[config.mk]
export PLATFORM = asap7
export DESIGN_NAME = mini16sc_boot_ctrl
export DESIGN_NICKNAME = d
export VERILOG_FILES = /design/src/rtl/mini16sc_boot_ctrl.sv
export SDC_FILE = /design/constraint.sdc
export NUM_CORES = 1
export LEC_CHECK = 0
export BUFFER_PORTS_ARGS = -buffer_cell BUFx3_ASAP7_75t_R
export CAP_MARGIN = 20
export CELL_PAD_IN_SITES_DETAIL_PLACEMENT = 1
export CELL_PAD_IN_SITES_GLOBAL_PLACEMENT = 2
export CORE_MARGIN = 1
export CORE_UTILIZATION = 35
export CORNER = TC
export DETAILED_ROUTE_END_ITERATION = 16
export GPL_TIMING_DRIVEN = 0
export HOLD_SLACK_MARGIN = 2.0
export PLACE_DENSITY = 0.82
export SLEW_MARGIN = 20
export SYNTH_ARGS = -nofsm -noshare
export SYNTH_HDL_FRONTEND = slang
export SYNTH_SLANG_ARGS = --single-unit
[constraint.sdc]
# times in ps, capacitances in fF
create_clock -name clk -period 455 [get_ports clk]
set_input_delay 91 -clock clk [delete_from_list [all_inputs] [get_ports clk]]
set_output_delay 91 -clock clk [all_outputs]
set_load 10 [all_outputs]
[src/rtl/mini16sc_boot_ctrl.sv]
// Boot/supervise sequencer for one mini16sc core: streams a program into IMEM
// under soft reset, runs the core, and halts it on a mailbox store or cycle budget.
module mini16sc_boot_ctrl #(
  parameter int                 WIDTH_I   = 16,
  parameter int                 DEPTH_I   = 8,
  parameter int                 WIDTH_D   = 16,
  parameter int                 DEPTH_D   = 8,
  parameter logic [DEPTH_D-1:0] DONE_ADDR = 8'hff,
  parameter int                 CNT_BITS  = 24
) (
  input  logic                clk,
  input  logic                reset,
  input  logic                cmd_start,
  input  logic [DEPTH_I:0]    cmd_len,
  input  logic [CNT_BITS-1:0] cmd_timeout,
  input  logic                prog_valid,
  input  logic [WIDTH_I-1:0]  prog_data,
  output logic                prog_ready,
  output logic [DEPTH_I-1:0]  imem_w_addr,
  output logic [WIDTH_I-1:0]  imem_w_data,
  output logic                imem_we,
  output logic                cpu_soft_reset,
  input  logic                snoop_d_we,
  input  logic [DEPTH_D-1:0]  snoop_d_w_addr,
  input  logic [WIDTH_D-1:0]  snoop_d_w_data,
  output logic                busy,
  output logic                done,
  output logic                timed_out,
  output logic [WIDTH_D-1:0]  result,
  output logic [CNT_BITS-1:0] cycles
);

  typedef enum logic [2:0] {S_IDLE, S_LOAD, S_RELEASE, S_RUN, S_HALT} state_t;

  localparam logic [DEPTH_I:0] LEN_MAX = {1'b1, {DEPTH_I{1'b0}}};

  state_t              r_state, w_next;
  logic [DEPTH_I:0]    r_len;
  logic [DEPTH_I-1:0]  r_cnt;
  logic [CNT_BITS-1:0] r_timeout, r_cycles;
  logic [WIDTH_D-1:0]  r_result;
  logic                r_done, r_to, r_we;
  logic [DEPTH_I-1:0]  r_waddr;
  logic [WIDTH_I-1:0]  r_wdata;

  logic                w_idle_like, w_start, w_accept, w_last;
  logic                w_done_hit, w_timeout;
  logic [DEPTH_I:0]    w_len_clip;
  logic [CNT_BITS-1:0] w_cyc_p1;

  assign w_idle_like = (r_state == S_IDLE) || (r_state == S_HALT);
  assign w_start     = cmd_start && w_idle_like;
  assign w_accept    = prog_valid && prog_ready;
  assign w_last      = (({1'b0, r_cnt}) + {{DEPTH_I{1'b0}}, 1'b1}) == r_len;
  assign w_len_clip  = (cmd_len > LEN_MAX) ? LEN_MAX : cmd_len;
  assign w_cyc_p1    = r_cycles + {{(CNT_BITS-1){1'b0}}, 1'b1};
  assign w_done_hit  = snoop_d_we && (snoop_d_w_addr == DONE_ADDR);
  // Compare against the unsaturated increment so a saturated counter never re-fires.
  assign w_timeout   = (r_timeout != '0) && (w_cyc_p1 == r_timeout);

  always_ff @(posedge clk) begin
    if (reset) r_state <= S_IDLE;
    else       r_state <= w_next;
  end

  always_comb begin
    w_next = r_state;
    case (r_state)
      S_IDLE, S_HALT: if (cmd_start) w_next = (cmd_len != '0) ? S_LOAD : S_RELEASE;
      S_LOAD:         if (w_accept && w_last) w_next = S_RELEASE;
      S_RELEASE:      w_next = S_RUN;
      S_RUN:          if (w_done_hit || w_timeout) w_next = S_HALT;
      default:        w_next = S_IDLE;
    endcase
  end

  always_comb begin
    prog_ready     = (r_state == S_LOAD);
    cpu_soft_reset = (r_state != S_RUN);
    busy           = (r_state == S_LOAD) || (r_state == S_RELEASE) || (r_state == S_RUN);
  end

  always_ff @(posedge clk) begin
    if (reset) begin
      r_len     <= '0;
      r_cnt     <= '0;
      r_timeout <= '0;
      r_cycles  <= '0;
      r_result  <= '0;
      r_done    <= 1'b0;
      r_to      <= 1'b0;
      r_we      <= 1'b0;
      r_waddr   <= '0;
      r_wdata   <= '0;
    end else begin
      r_we <= w_accept;
      if (w_accept) begin
        r_waddr <= r_cnt;
        r_wdata <= prog_data;
        r_cnt   <= r_cnt + {{(DEPTH_I-1){1'b0}}, 1'b1};
      end
      if (w_start) begin
        r_len     <= w_len_clip;
        r_timeout <= cmd_timeout;
        r_done    <= 1'b0;
        r_to      <= 1'b0;
        r_result  <= '0;
        r_cycles  <= '0;
        r_cnt     <= '0;
      end
      if (r_state == S_RUN) begin
        r_cycles <= (&r_cycles) ? r_cycles : w_cyc_p1;
        if (w_done_hit) begin
          r_done   <= 1'b1;
          r_result <= snoop_d_w_data;
        end else if (w_timeout) begin
          r_to <= 1'b1;
        end
      end
    end
  end

  assign imem_we     = r_we;
  assign imem_w_addr = r_waddr;
  assign imem_w_data = r_wdata;
  assign done        = r_done;
  assign timed_out   = r_to;
  assign result      = r_result;
  assign cycles      = r_cycles;

endmodule

# Word-level counts from Yosys, hierarchy flattened

Index checks and enable logic that the tools add are counted.

Register bits: 111
Input port bits: 78
Output and inout bits: 70
Logic and storage cells: 64

Add/sub/neg operators: 3
$lt $le $gt $ge: 1
Eq/ne operators: 12
Mux-type cells: 19
Reductions and logical operators: 18

Operators with widths:

| cell                    | number |
|---|---|
| $mux W24                | 3 |
| $mux W16                | 3 |
| $add A24 B1 Y24 const B | 1 |
| $eq A24 B24 Y1          | 1 |
| $reduce_and A24 Y1      | 1 |
| $reduce_bool A24 Y1     | 1 |
| $pmux W3 S4             | 1 |
| $add A8 B1 Y9 const B   | 1 |
| $eq A9 B9 Y1            | 1 |
| $gt A9 B9 Y1 const B    | 1 |
| $mux W3                 | 3 |
| $mux W9                 | 1 |
| $reduce_bool A9 Y1      | 1 |
| $add A8 B1 Y8 const B   | 1 |
| $eq A8 B8 Y1 const B    | 1 |
| $mux W1                 | 7 |
| $eq A3 B2 Y1 const B    | 2 |
| $ne A2 B2 Y1 const B    | 3 |
| $logic_and A1 B1 Y1     | 5 |
| $logic_or A1 B1 Y1      | 4 |
| $reduce_or A2 Y1        | 2 |
| $eq A3 B1 Y1 const B    | 1 |
| $eq A3 B3 Y1 const B    | 1 |
| $logic_not A3 Y1        | 1 |
| other kinds (6)         | 6 |

# Depth between registers and ports, before layout

Gate-level depths: netlist of the first run.

Word-level depth: 7
Mapped depth: 11
Gate-level depth less buffers: 8

# Least setup slack after synthesis of the first run

No wires, ideal clock.

Path type: register -> register
Start point: register r_cycles[14], in the netlist cycles[14]
End point: register r_to, in the netlist timed_out
Library setup time: 21.2 ps
Arrival: 416.4 ps
Slack: 17.3 ps
Stages on the path, launching flop included: 10
Buffers on the path: 1
Clock period less this slack: 437.7 ps
Path through: DFFHQNx1 -> OR4x2 -> OR5x1 -> BUFx3 -> OR3x1 -> AO33x2 -> OR5x1 -> OR4x1 -> OR4x1 -> OAI21x1

Longest elaborated chain between the ends: 6

Ends and longest elaborated chain:

| item                     | RTL line | text |
|---|---|---|
| start: declaration       | 40       | `logic [CNT_BITS-1:0] r_timeout, r_cycles;` |
| start signal: assignment | 112      | `r_cycles <= (&r_cycles) ? r_cycles : w_cyc_p1;` |
| $add A24 B1 Y24          | 56       | `assign w_cyc_p1 = r_cycles + {{(CNT_BITS-1){1'b0}}, 1'b1};` |
| $eq A24 B24 Y1           | 59       | `assign w_timeout = (r_timeout != '0) && (w_cyc_p1 == r_timeout);` |
| $logic_and A1 B1 Y1      | 59       |  |
| $mux W1                  | 116      | `end else if (w_timeout) begin` |
| $mux W1                  | 113      | `if (w_done_hit) begin` |
| $mux W1                  | 111      | `if (r_state == S_RUN) begin` |
| end signal: assignment   | 91       | `r_to <= 1'b0;` |
| end signal: assignment   | 106      | `r_to <= 1'b0;` |
| end signal: assignment   | 117      | `r_to <= 1'b1;` |
| end: declaration         | 42       | `logic r_done, r_to, r_we;` |

Every way passes these cells.
A chain may end at the register's enable or synchronous reset.

# Worst setup path in the final report of the first run

Start point: register r_cycles[4], in the netlist cycles[4]
End point: register r_state[1]

Longest elaborated chain between the ends: 6

Ends and longest elaborated chain:

| item                        | RTL line | text |
|---|---|---|
| $add A24 B1 Y24             | 56       |  |
| $eq A24 B24 Y1              | 59       |  |
| $logic_and A1 B1 Y1         | 59       |  |
| $logic_or A1 B1 Y1          | 72       | `S_RUN: if (w_done_hit \|\| w_timeout) w_next = S_HALT;` |
| $ne A2 B2 Y1 (no line)      | --       |  |
| $reduce_and A3 Y1 (no line) | --       |  |
| end signal: assignment      | 63       | `else r_state <= w_next;` |
| end: declaration            | 37       | `state_t r_state, w_next;` |

Every way passes these cells.

==> flow_metrics.env, run 1 <==
export IMPL_run_status="complete, no violations"
export IMPL_grt_overflow_total=0
export IMPL_dr_total_vias=6902
export IMPL_cts_inserted_buffers=9
export IMPL_first_global_vias=6525
export IMPL_syn_avg_cell_area_um2=0.125
export IMPL_drt_first_pass_iters=4
export IMPL_yosysTopAreaCellShare=0.373
export IMPL_final_setup_skew_ps=6.48
export IMPL_die_h_um=17.7
export IMPL_flip_flop_and_latch_count_after_synthesis=111
export IMPL_area_sequential_um2=32.4
export IMPL_final_max_slew_violation_count=0
export IMPL_synthSimpleGateAreaFrac=0.235
export IMPL_number_of_cell_rows=58
export IMPL_switching_share=0.323
export IMPL_m3_wirelength_um=1080
export IMPL_routed_wire_length_per_instance_um=2.34
export IMPL_clock_tree_root_cell="BUFx4_ASAP7_75t_R"
export IMPL_hpwlAfterDp_um=1790
export IMPL_synth_area_leaders="DFFHQNx1_ASAP7_75t_R, OA211x2_ASAP7_75t_R, NAND2x1_ASAP7_75t_R, INVx1_ASAP7_75t_R, AO21x1_ASAP7_75t_R"
export IMPL_cts_tree="built"
export IMPL_gp_routability_congestion=0.570
export IMPL_dp_slack_ps=-7.20
export IMPL_synth_adder_area_share=0
export IMPL_grt_total_usage=0.0876
export IMPL_path_common_cell="OR4x1_ASAP7_75t_R"
export IMPL_switching_power_of_the_nets_uw=240
export IMPL_seq_power_share=0.453
export IMPL_intPower_uw=503
export IMPL_cts_htree_levels=3
export IMPL_first_pass_grt_wire_length_um=3510
export IMPL_drt_drc_violations_left=0
export IMPL_largest_net_degree_at_the_start_of_global_routing=20
export IMPL_m4_wirelength_um=144
export IMPL_final_period_utilization=0.985
export IMPL_hold_crit_path_type="input pin to flip-flop"
export IMPL_die_area_um2=315
export IMPL_synth_cells=693
export IMPL_relSlewSlack=0.740
export IMPL_synth_sequential_area_ratio=0.373
export IMPL_cts_buffer_depth=2
export IMPL_critical_setup_path_class="flip-flop to flip-flop"
export IMPL_post_synth_xor_area_fraction=0.0612
export IMPL_clock_sinks=111
export IMPL_critical_path_cell_chain="OR4x1 -> BUFx6f -> OR4x1 -> BUFx6f -> OA31x2 -> OA221x2 -> OR5x1 -> OR4x1 -> AND3x4 -> OA211x2"
export IMPL_wl_m2_um=987
export IMPL_worst_path_buf_inv=2
export IMPL_core_area_um2=246
export IMPL_path_delay_family="simple AND/OR/NAND/NOR gates"
export IMPL_worst_path_max_delay_cell="DFFHQNx1_ASAP7_75t_R"
export IMPL_slowest_delay_ps=76
export IMPL_worst_setup_path_end_kind="flip-flop"
export IMPL_grt_setup_unrepaired="true"
export IMPL_mappedNetlistNets=771
export IMPL_worstSkewPairLatency_ps=71
export IMPL_synth_warning_count=1
export IMPL_clkSlewWorstSetupHoldPaths_ps=35
export IMPL_fmaxAchievable_ghz=2.23
export IMPL_finalHoldViolations=0
export IMPL_detail_route_antenna_nets=0
export IMPL_area_growth_pct=24.2
export IMPL_number_of_vias_per_cell=6.99
export IMPL_antennaDiodeCount=0
export IMPL_multi_input_combinational_cell_area_um2=46.6
export IMPL_finalNonFillerCells=988
export IMPL_final_critical_path_setup_slack_ps=6.65
export IMPL_synth_comb_area_leader="compound AO/OA/AOI/OAI gates"
export IMPL_synthDominantAreaCellType="DFFHQNx1_ASAP7_75t_R"
export IMPL_post_synth_instance_area_um2=86.8
export IMPL_postPlaceCellArea_um2=103
export IMPL_buffer_ports_inserted=146
export IMPL_post_place_cells=955
export IMPL_crit_path_max_fanout=6
export IMPL_final_fill_count=1625
export IMPL_least_margin_pin_slew_ps=83.2
export IMPL_drt_iter0_drc=182
export IMPL_timing_critical_path_arrival_ps=515
export IMPL_maxCapViolations=0
export IMPL_critPathLaunchType="flip-flop"
export IMPL_p_comb_frac=0.284
export IMPL_static_leakage_power_nw=108
export IMPL_period_minus_slack_ps=448
export IMPL_dieWidth_um=17.7
export IMPL_num_io_pins=148
export IMPL_power_density_nw_per_um2=6900
export IMPL_design_final_nets=946
export IMPL_synth_compound_area_frac=0.239
export IMPL_start_util=0.353
export IMPL_netlist_cell_type_count=36
export IMPL_routed_wirelength_um=2320
export IMPL_final_area_um2=108
export IMPL_irDropWorstVdd_uv=2370
export IMPL_final_layout_size_suffix_gt1_frac=0.440
export IMPL_clock_power_share=0.263
export IMPL_setup_violations_final=0
export IMPL_crit_required_ps=522
## registers in the layout, indices dropped and copies added (netlist names)
name / flops
cycles: 24
r_timeout: 24
imem_w_data: 16
result: 16
r_len: 9
imem_w_addr: 8
r_cnt: 8
r_state: 3
done: 1
imem_we: 1
timed_out: 1
## layout by cell type (no fill, tap or decap), types with 4 or more instances in the layout
master / instances
NOR2x1_ASAP7_75t_R: 30
AND3x1_ASAP7_75t_R: 23
OAI21x1_ASAP7_75t_R: 14
XOR2x2_ASAP7_75t_R: 12
OA211x2_ASAP7_75t_R: 58
OA21x2_ASAP7_75t_R: 20
AND4x1_ASAP7_75t_R: 8
BUFx4_ASAP7_75t_R: 9
BUFx3_ASAP7_75t_R: 168
OR4x1_ASAP7_75t_R: 18
AO21x1_ASAP7_75t_R: 44
XNOR2x2_ASAP7_75t_R: 20
AND2x2_ASAP7_75t_R: 15
AOI21x1_ASAP7_75t_R: 23
NAND2x1_ASAP7_75t_R: 51
AO32x1_ASAP7_75t_R: 13
INVx1_ASAP7_75t_R: 96
DFFHQNx1_ASAP7_75t_R: 108
OR2x2_ASAP7_75t_R: 17
NOR3x1_ASAP7_75t_R: 5
BUFx2_ASAP7_75t_R: 40
OR5x1_ASAP7_75t_R: 10
BUFx6f_ASAP7_75t_R: 4
OR3x1_ASAP7_75t_R: 34
## per-stage QoR
stage	setup TNS [ps]	hold slack (ps)	power, mW	util
final	0	33.5	0.743	0.438
after global routing	-4.47	27.8	0.764	0.438
after CTS	0	31.4	0.748	0.431
after detailed placement	-7.20	54.7	0.562	0.418
after global placement	-9.67	55.8	0.561	0.418
after floorplan	0	50.2	0.509	-
## cell families after synthesis
group	after synthesis
flops	111
buf+inv	145
simple gates	219
compound gates	185
xor+xnor	33
## repair_timing
item,CTS,global route
resized for setup,4,9
setup buffers,3,14
pin swaps,1,8
setup endpoints to repair,3,5
gates cloned,0,1
hold buffers,0,0
## final cells by class
type / count / share of cell area
plain buffers: 48 / 0.0357
clock buffers: 11 / 0.0166
clock inverters: 4 / 0.0101
inverters: 97 / 0.0395
multi-input cells: 437 / 0.433
flip-flops and latches: 111 / 0.301
well taps: 116 / 0.0314
repair buffers: 164 / 0.133
## synth_stat cells
cell and instances:
AOI21x1_ASAP7_75t_R 23, OAI22x1_ASAP7_75t_R 1, OR3x1_ASAP7_75t_R 35, OA221x2_ASAP7_75t_R 2, NOR3x1_ASAP7_75t_R 5, AND3x2_ASAP7_75t_R 1, NOR2x1_ASAP7_75t_R 30, OAI21x1_ASAP7_75t_R 14
BUFx2_ASAP7_75t_R 41, AND3x1_ASAP7_75t_R 23, AOI22x1_ASAP7_75t_R 2, AO33x2_ASAP7_75t_R 1, INVx1_ASAP7_75t_R 97, OA211x2_ASAP7_75t_R 58, AOI211x1_ASAP7_75t_R 2, OA33x2_ASAP7_75t_R 2
AO32x1_ASAP7_75t_R 13, OR4x2_ASAP7_75t_R 1, OR2x2_ASAP7_75t_R 17, AO21x1_ASAP7_75t_R 44, BUFx3_ASAP7_75t_R 6, NAND2x1_ASAP7_75t_R 51, DFFHQNx1_ASAP7_75t_R 111, XNOR2x2_ASAP7_75t_R 20
AND2x2_ASAP7_75t_R 15, BUFx6f_ASAP7_75t_R 1, OA31x2_ASAP7_75t_R 2, AND5x1_ASAP7_75t_R 3, AO221x1_ASAP7_75t_R 1, XOR2x2_ASAP7_75t_R 12, OR4x1_ASAP7_75t_R 19, OR5x1_ASAP7_75t_R 10
NAND3x1_ASAP7_75t_R 1, OA21x2_ASAP7_75t_R 20, XNOR2x1_ASAP7_75t_R 1, AND4x1_ASAP7_75t_R 8
## worst register-to-register path, stage delays in order (launching register included)
cell,delay (ps)
DFFHQNx1_ASAP7_75t_R,76
OR4x1_ASAP7_75t_R,48
BUFx6f_ASAP7_75t_R,22
OR4x1_ASAP7_75t_R,54
BUFx6f_ASAP7_75t_R,29
OA31x2_ASAP7_75t_R,28
OA221x2_ASAP7_75t_R,37
OR5x1_ASAP7_75t_R,39
OR4x1_ASAP7_75t_R,48
AND3x4_ASAP7_75t_R,34
OA211x2_ASAP7_75t_R,31
## power by group through the flow
| stage | combinational [mW] | sequential, mW | clock [mW] |
|---|---|---|---|
| finish | 0.211 | 0.337 | 0.195 |
| CTS | 0.212 | 0.337 | 0.198 |
| global route | 0.220 | 0.338 | 0.206 |
| global placement | 0.211 | 0.350 | 0 |
| detailed placement | 0.212 | 0.350 | 0 |
| floorplan | 0.163 | 0.347 | 0 |
## final timing paths
path | start | end | slack (ps) | cells past startpoint
setup / recovery | cycles[4]$_SDFFE_PP0P_ | r_state[1]$_SDFFE_PP0P_ | 7 | 10
hold / removal | cmd_len[4] | r_len[4]$_SDFFE_PP0P_ | 33 | 2
setup reg to reg | cycles[4]$_SDFFE_PP0P_ | r_state[1]$_SDFFE_PP0P_ | 7 | 10
hold reg to reg | timed_out$_SDFF_PP0_ | timed_out$_SDFF_PP0_ | 54 | 1
## per-layer routing
| metal | global-route usage | part of all wire | vias up |
|---|---|---|---|
| M1 | - | - | 2736 |
| M2 | 0.202 | 0.43 | 3755 |
| M3 | 0.171 | 0.47 | 304 |
| M4 | 0.0264 | 0.062 | 107 |
| M5 | 0.0287 | 0.045 | 0 |
| M6 | 0 | 0 | 0 |
| M7 | 0 | 0 | - |
Note: power is estimated with default switching activity, not from simulation.
==> run 2: changes to the inputs <==
- CORE_UTILIZATION: 35 -> 38
- PLACE_DENSITY: 0.82 -> 0.88
- clock period: 455 -> 560 ps (I/O delays scaled with it)
==> flow_metrics.env, run 2 (synthesized netlist as in run 1, its figures left out) <==
export IMPL_cts_tree="built"
export IMPL_detail_route_antenna_nets=0
export IMPL_die_h_um=17.1
export IMPL_final_cell_mix="BUFx3_ASAP7_75t_R, DFFHQNx1_ASAP7_75t_R, INVx1_ASAP7_75t_R"
export IMPL_timing_critical_path_arrival_ps=528
export IMPL_grt_setup_unrepaired="false"
export IMPL_cts_setup_buffers=0
export IMPL_static_leakage_power_nw=103
export IMPL_core_area_um2=224
export IMPL_final_layout_size_suffix_gt1_frac=0.422
export IMPL_final_setup_skew_ps=5.85
export IMPL_run_status="complete, no violations"
export IMPL_worstSkewPairLatency_ps=69
export IMPL_critical_setup_path_class="flip-flop to flip-flop"
export IMPL_final_period_utilization=0.845
export IMPL_crit_path_max_fanout=7
export IMPL_clock_power_share=0.237
export IMPL_critPathCapture="timed_out$_SDFF_PP0_"
export IMPL_drt_drc_violations_left=0
export IMPL_die_area_um2=293
export IMPL_first_pass_grt_wire_length_um=3640
export IMPL_seq_power_share=0.468
export IMPL_final_critical_path_setup_slack_ps=86.8
export IMPL_p_total_uw=585
export IMPL_area_growth_pct=20.6
export IMPL_maxCapViolations=0
export IMPL_critical_path_cell_chain="OR4x2 -> OR5x1 -> BUFx3 -> OR3x1 -> AO33x2 -> OR5x1 -> OR4x1 -> OR4x1 -> OAI21x1"
export IMPL_regToRegEndpoint="timed_out$_SDFF_PP0_"
export IMPL_num_io_pins=148
export IMPL_finalHoldViolations=0
export IMPL_intPower_uw=393
export IMPL_dieWidth_um=17.1
export IMPL_hpwlAfterDp_um=1880
export IMPL_drt_first_pass_iters=4
export IMPL_slowest_delay_ps=80
export IMPL_mostFrequentLayoutCell="BUFx3_ASAP7_75t_R"
export IMPL_finalNonFillerCells=965
export IMPL_final_max_slew_violation_count=0
export IMPL_gp_routability_congestion=0.598
export IMPL_finish_utilization=0.468
export IMPL_area_sequential_um2=32.4
export IMPL_setup_violations_final=0
export IMPL_antennaDiodeCount=0
export IMPL_number_of_cell_rows=55
export IMPL_first_global_vias=6933
export IMPL_fmaxAchievable_ghz=2.11
export IMPL_power_density_nw_per_um2=5590
export IMPL_design_final_nets=928
export IMPL_dp_slack_ps=91.7
export IMPL_crit_path_start="cycles[14]$_SDFFE_PP0P_"
export IMPL_final_hold_worst_slack_ps=51.7
export IMPL_critPathLaunchType="flip-flop"
export IMPL_post_place_cells=949
export IMPL_buffer_ports_inserted=146
export IMPL_routed_wire_length_per_instance_um=2.44
export IMPL_routed_wirelength_um=2360
export IMPL_irDropWorstVdd_uv=1380
export IMPL_drt_iter0_drc=140
export IMPL_ctsHoldBuffers=0
export IMPL_largest_net_degree_at_the_start_of_global_routing=19
export IMPL_crit_required_ps=615
export IMPL_relSlewSlack=0.688
export IMPL_start_util=0.388
export IMPL_clkSlewWorstSetupHoldPaths_ps=33
export IMPL_final_area_um2=105
export IMPL_multi_input_combinational_cell_area_um2=46.5
export IMPL_timing_setup_tns_ps=0
export IMPL_worst_path_max_delay_cell="DFFHQNx1_ASAP7_75t_R"
export IMPL_worst_r2r_startpoint="cycles[14]$_SDFFE_PP0P_"
export IMPL_clock_tree_root_cell="BUFx4_ASAP7_75t_R"
export IMPL_p_comb_frac=0.295
export IMPL_number_of_vias_per_cell=7.22
export IMPL_worst_r2r_setup_slack_ps=87
export IMPL_worst_setup_path_end_kind="flip-flop"
export IMPL_cts_buffer_depth=2
export IMPL_postPlaceCellArea_um2=103
export IMPL_switching_power_of_the_nets_uw=191
export IMPL_post_cts_resized=0
export IMPL_cts_inserted_buffers=9
export IMPL_cts_htree_levels=3
export IMPL_grt_overflow_total=0
export IMPL_clock_sinks=111
export IMPL_final_fill_count=1521
export IMPL_r2r_cells=9
export IMPL_dr_total_vias=6965
export IMPL_period_minus_slack_ps=473
export IMPL_hold_crit_path_type="flip-flop to flip-flop"
export IMPL_grt_total_usage=0.0967
export IMPL_least_margin_pin_slew_ps=99.8
export IMPL_switching_share=0.327
-- run 2: area by class of cell --
type | count | area share
Inverter | 97 | 0.0405
Clock inverter | 4 | 0.00404
Tap cell | 110 | 0.0306
Multi-Input combinational cell | 437 | 0.444
Buffer | 48 | 0.0350
Sequential cell | 111 | 0.309
Clock buffer | 12 | 0.0143
Timing Repair Buffer | 146 | 0.122
-- run 2: routing by layer --
metal  vias to the layer above  wire length (um)  track usage
M7                           -                 0            0
M6                           0                 0            0
M5                           0               121       0.0380
M4                         123               178       0.0236
M3                         378              1160        0.202
M2                        3763               896        0.206
M1                        2701                 -            -
-- run 2: how the worst min path moves through the flow --
| stage | to | slack [ps] | startpoint | cells after the start |
|---|---|---|---|---|
| detailed placement | timed_out$_SDFF_PP0_ | 53 | timed_out$_SDFF_PP0_ | 1 |
| floorplan | timed_out$_SDFF_PP0_ | 50 | timed_out$_SDFF_PP0_ | 1 |
| global placement | timed_out$_SDFF_PP0_ | 52 | timed_out$_SDFF_PP0_ | 1 |
| CTS | timed_out$_SDFF_PP0_ | 52 | timed_out$_SDFF_PP0_ | 1 |
| global route | result[6]$_SDFF_PP0_ | 52 | snoop_d_w_data[6] | 2 |
| finish | timed_out$_SDFF_PP0_ | 52 | timed_out$_SDFF_PP0_ | 1 |
-- run 2: worst max-delay path, delay by kind of cell (launching register included) --
family / cells / cell delay [ps]
buf+inv: 1 / 26
flops: 1 / 80
compound gates: 2 / 55
simple gates: 6 / 295
-- run 2: power groups by stage --
stage	logic (mW)	registers (mW)	clock network (mW)
global placement	0.170	0.284	0
CTS	0.173	0.274	0.140
global route	0.179	0.275	0.147
detailed placement	0.172	0.285	0
finish	0.173	0.274	0.139
floorplan	0.132	0.282	0
==> run 3: changes to the inputs <==
- CORE_UTILIZATION: 38 -> 35
- PLACE_DENSITY: 0.88 -> 0.82
- clock period: 560 -> 460 ps (I/O delays scaled with it)
==> flow_metrics.env, run 3 (synthesized netlist as in run 1, its figures left out) <==
export IMPL_run_status="complete, no violations"
export IMPL_core_area_um2=246
export IMPL_crit_path_max_fanout=10
export IMPL_num_io_pins=148
export IMPL_r2r_cells=10
export IMPL_cp_num_cells=10
export IMPL_irDropWorstVdd_uv=2340
export IMPL_mostFrequentLayoutCell="BUFx3_ASAP7_75t_R"
export IMPL_min_from="cmd_len[4]"
export IMPL_cts_buffer_depth=2
export IMPL_finalHoldViolations=0
export IMPL_least_margin_pin_slew_ps=82.5
export IMPL_path_delay_family="simple AND/OR/NAND/NOR gates"
export IMPL_dp_slack_ps=-2.20
export IMPL_setup_violations_final=0
export IMPL_die_h_um=17.7
export IMPL_relSlewSlack=0.742
export IMPL_crit_required_ps=516
export IMPL_crit_path_start="cycles[1]$_SDFFE_PP0P_"
export IMPL_number_of_vias_per_cell=6.98
export IMPL_drt_first_pass_iters=4
export IMPL_largest_net_degree_at_the_start_of_global_routing=20
export IMPL_cts_inserted_buffers=9
export IMPL_first_global_vias=6518
export IMPL_detail_route_antenna_nets=0
export IMPL_grt_setup_unrepaired="false"
export IMPL_routed_wire_length_per_instance_um=2.36
export IMPL_die_area_um2=315
export IMPL_first_pass_grt_wire_length_um=3510
export IMPL_worstSkewPairLatency_ps=70
export IMPL_design_final_nets=936
export IMPL_area_growth_pct=23.1
export IMPL_fmaxAchievable_ghz=2.23
export IMPL_buffer_ports_inserted=146
export IMPL_cts_htree_levels=3
export IMPL_maxCapViolations=0
export IMPL_final_critical_path_setup_slack_ps=11.5
export IMPL_drt_iter0_drc=170
export IMPL_clock_sinks=111
export IMPL_p_total_uw=735
export IMPL_timing_critical_path_arrival_ps=505
export IMPL_start_util=0.353
export IMPL_critPathLaunchType="flip-flop"
export IMPL_final_period_utilization=0.975
export IMPL_critical_setup_path_class="flip-flop to flip-flop"
export IMPL_number_of_cell_rows=58
export IMPL_final_setup_skew_ps=6.17
export IMPL_hold_crit_path_type="input pin to flip-flop"
export IMPL_final_fill_count=1620
export IMPL_dr_total_vias=6830
export IMPL_finalNonFillerCells=978
export IMPL_drt_drc_violations_left=0
export IMPL_final_cell_mix="BUFx3_ASAP7_75t_R, DFFHQNx1_ASAP7_75t_R, INVx1_ASAP7_75t_R"
export IMPL_worst_setup_path_end_kind="flip-flop"
export IMPL_static_leakage_power_nw=106
export IMPL_slowest_delay_ps=63
export IMPL_cts_tree="built"
export IMPL_period_minus_slack_ps=449
export IMPL_power_density_nw_per_um2=6880
export IMPL_dieWidth_um=17.7
export IMPL_final_max_slew_violation_count=0
export IMPL_ctsHoldBuffers=0
export IMPL_cell_count_of_the_worst_hold_path=2
export IMPL_antennaDiodeCount=0
export IMPL_critical_path_cell_chain="BUFx2 -> OR3x1 -> BUFx3 -> OR3x1 -> OR4x2 -> XNOR2x2 -> OR5x1 -> OR4x1 -> OR4x1 -> OAI21x1"
export IMPL_worst_path_buf_inv=2
export IMPL_worst_path_max_delay_cell="OR4x2_ASAP7_75t_R"
export IMPL_gp_routability_congestion=0.570
export IMPL_final_layout_size_suffix_gt1_frac=0.433
export IMPL_clock_tree_root_cell="BUFx4_ASAP7_75t_R"
export IMPL_clkSlewWorstSetupHoldPaths_ps=35
export IMPL_grt_overflow_total=0
export IMPL_hpwlAfterDp_um=1790
export IMPL_grt_total_usage=0.0876
export IMPL_post_place_cells=955
export IMPL_routed_wirelength_um=2310
export IMPL_worst_r2r_startpoint="cycles[1]$_SDFFE_PP0P_"
## run 3: power by group
| group | internal, mW | total, mW | switching, mW |
|---|---|---|---|
| Sequential | 0.315 | 0.333 | 0.0178 |
| Combinational | 0.0962 | 0.208 | 0.112 |
| Clock | 0.0856 | 0.193 | 0.108 |
| Total | 0.497 | 0.735 | 0.237 |
## run 3: path summary, 6_finish.rpt
| path | endpoint | slack, ps |
|---|---|---|
| max | timed_out$_SDFF_PP0_ | 11 |
| min | r_len[4]$_SDFFE_PP0P_ | 35 |
| max reg2reg | timed_out$_SDFF_PP0_ | 11 |
| min reg2reg | timed_out$_SDFF_PP0_ | 54 |
## run 3: layout make-up
type                       instances  area, um^2  area share
tap                              116        3.38      0.0317
sequential                       111        32.4       0.304
multi-input combinational        437        46.5       0.436
inverter                          97        4.26      0.0399
buffer                            48        3.85      0.0361
timing repair buffer             154        13.5       0.126
clock inverter                     4        1.09      0.0102
clock buffer                      11        1.79      0.0168
## run 3: timing repair
action	4_1_cts	5_1_grt
setup endpoints to repair	1	4
gates cloned	0	1
resized for setup	2	9
setup buffers	2	5
pin swaps	0	5
## run 3: through the flow
step	utilization	hold slack, ps	setup TNS, ps	instance area, um^2
global placement	0.418	55.8	-4.67	103
floorplan	-	50.2	0	86.8
CTS	0.431	32.4	0	106
global route	0.434	28.8	0	107
finish	0.434	34.7	0	107
detailed placement	0.418	54.7	-2.20	103
## run 3: worst reg2reg max path, stage by stage (launching register included)
cell and delay (ps):
DFFHQNx1_ASAP7_75t_R 53, BUFx2_ASAP7_75t_R 33, OR3x1_ASAP7_75t_R 36, BUFx3_ASAP7_75t_R 31, OR3x1_ASAP7_75t_R 46, OR4x2_ASAP7_75t_R 64
XNOR2x2_ASAP7_75t_R 34, OR5x1_ASAP7_75t_R 42, OR4x1_ASAP7_75t_R 45, OR4x1_ASAP7_75t_R 41, OAI21x1_ASAP7_75t_R 10
## run 3: per-layer routing
layer	vias to the layer above	track usage	wire, um
M3	338	0.171	1070
M4	105	0.0264	157
M6	0	0	0
M7	-	0	0
M5	0	0.0287	103
M2	3671	0.202	974
M1	2716	-	-
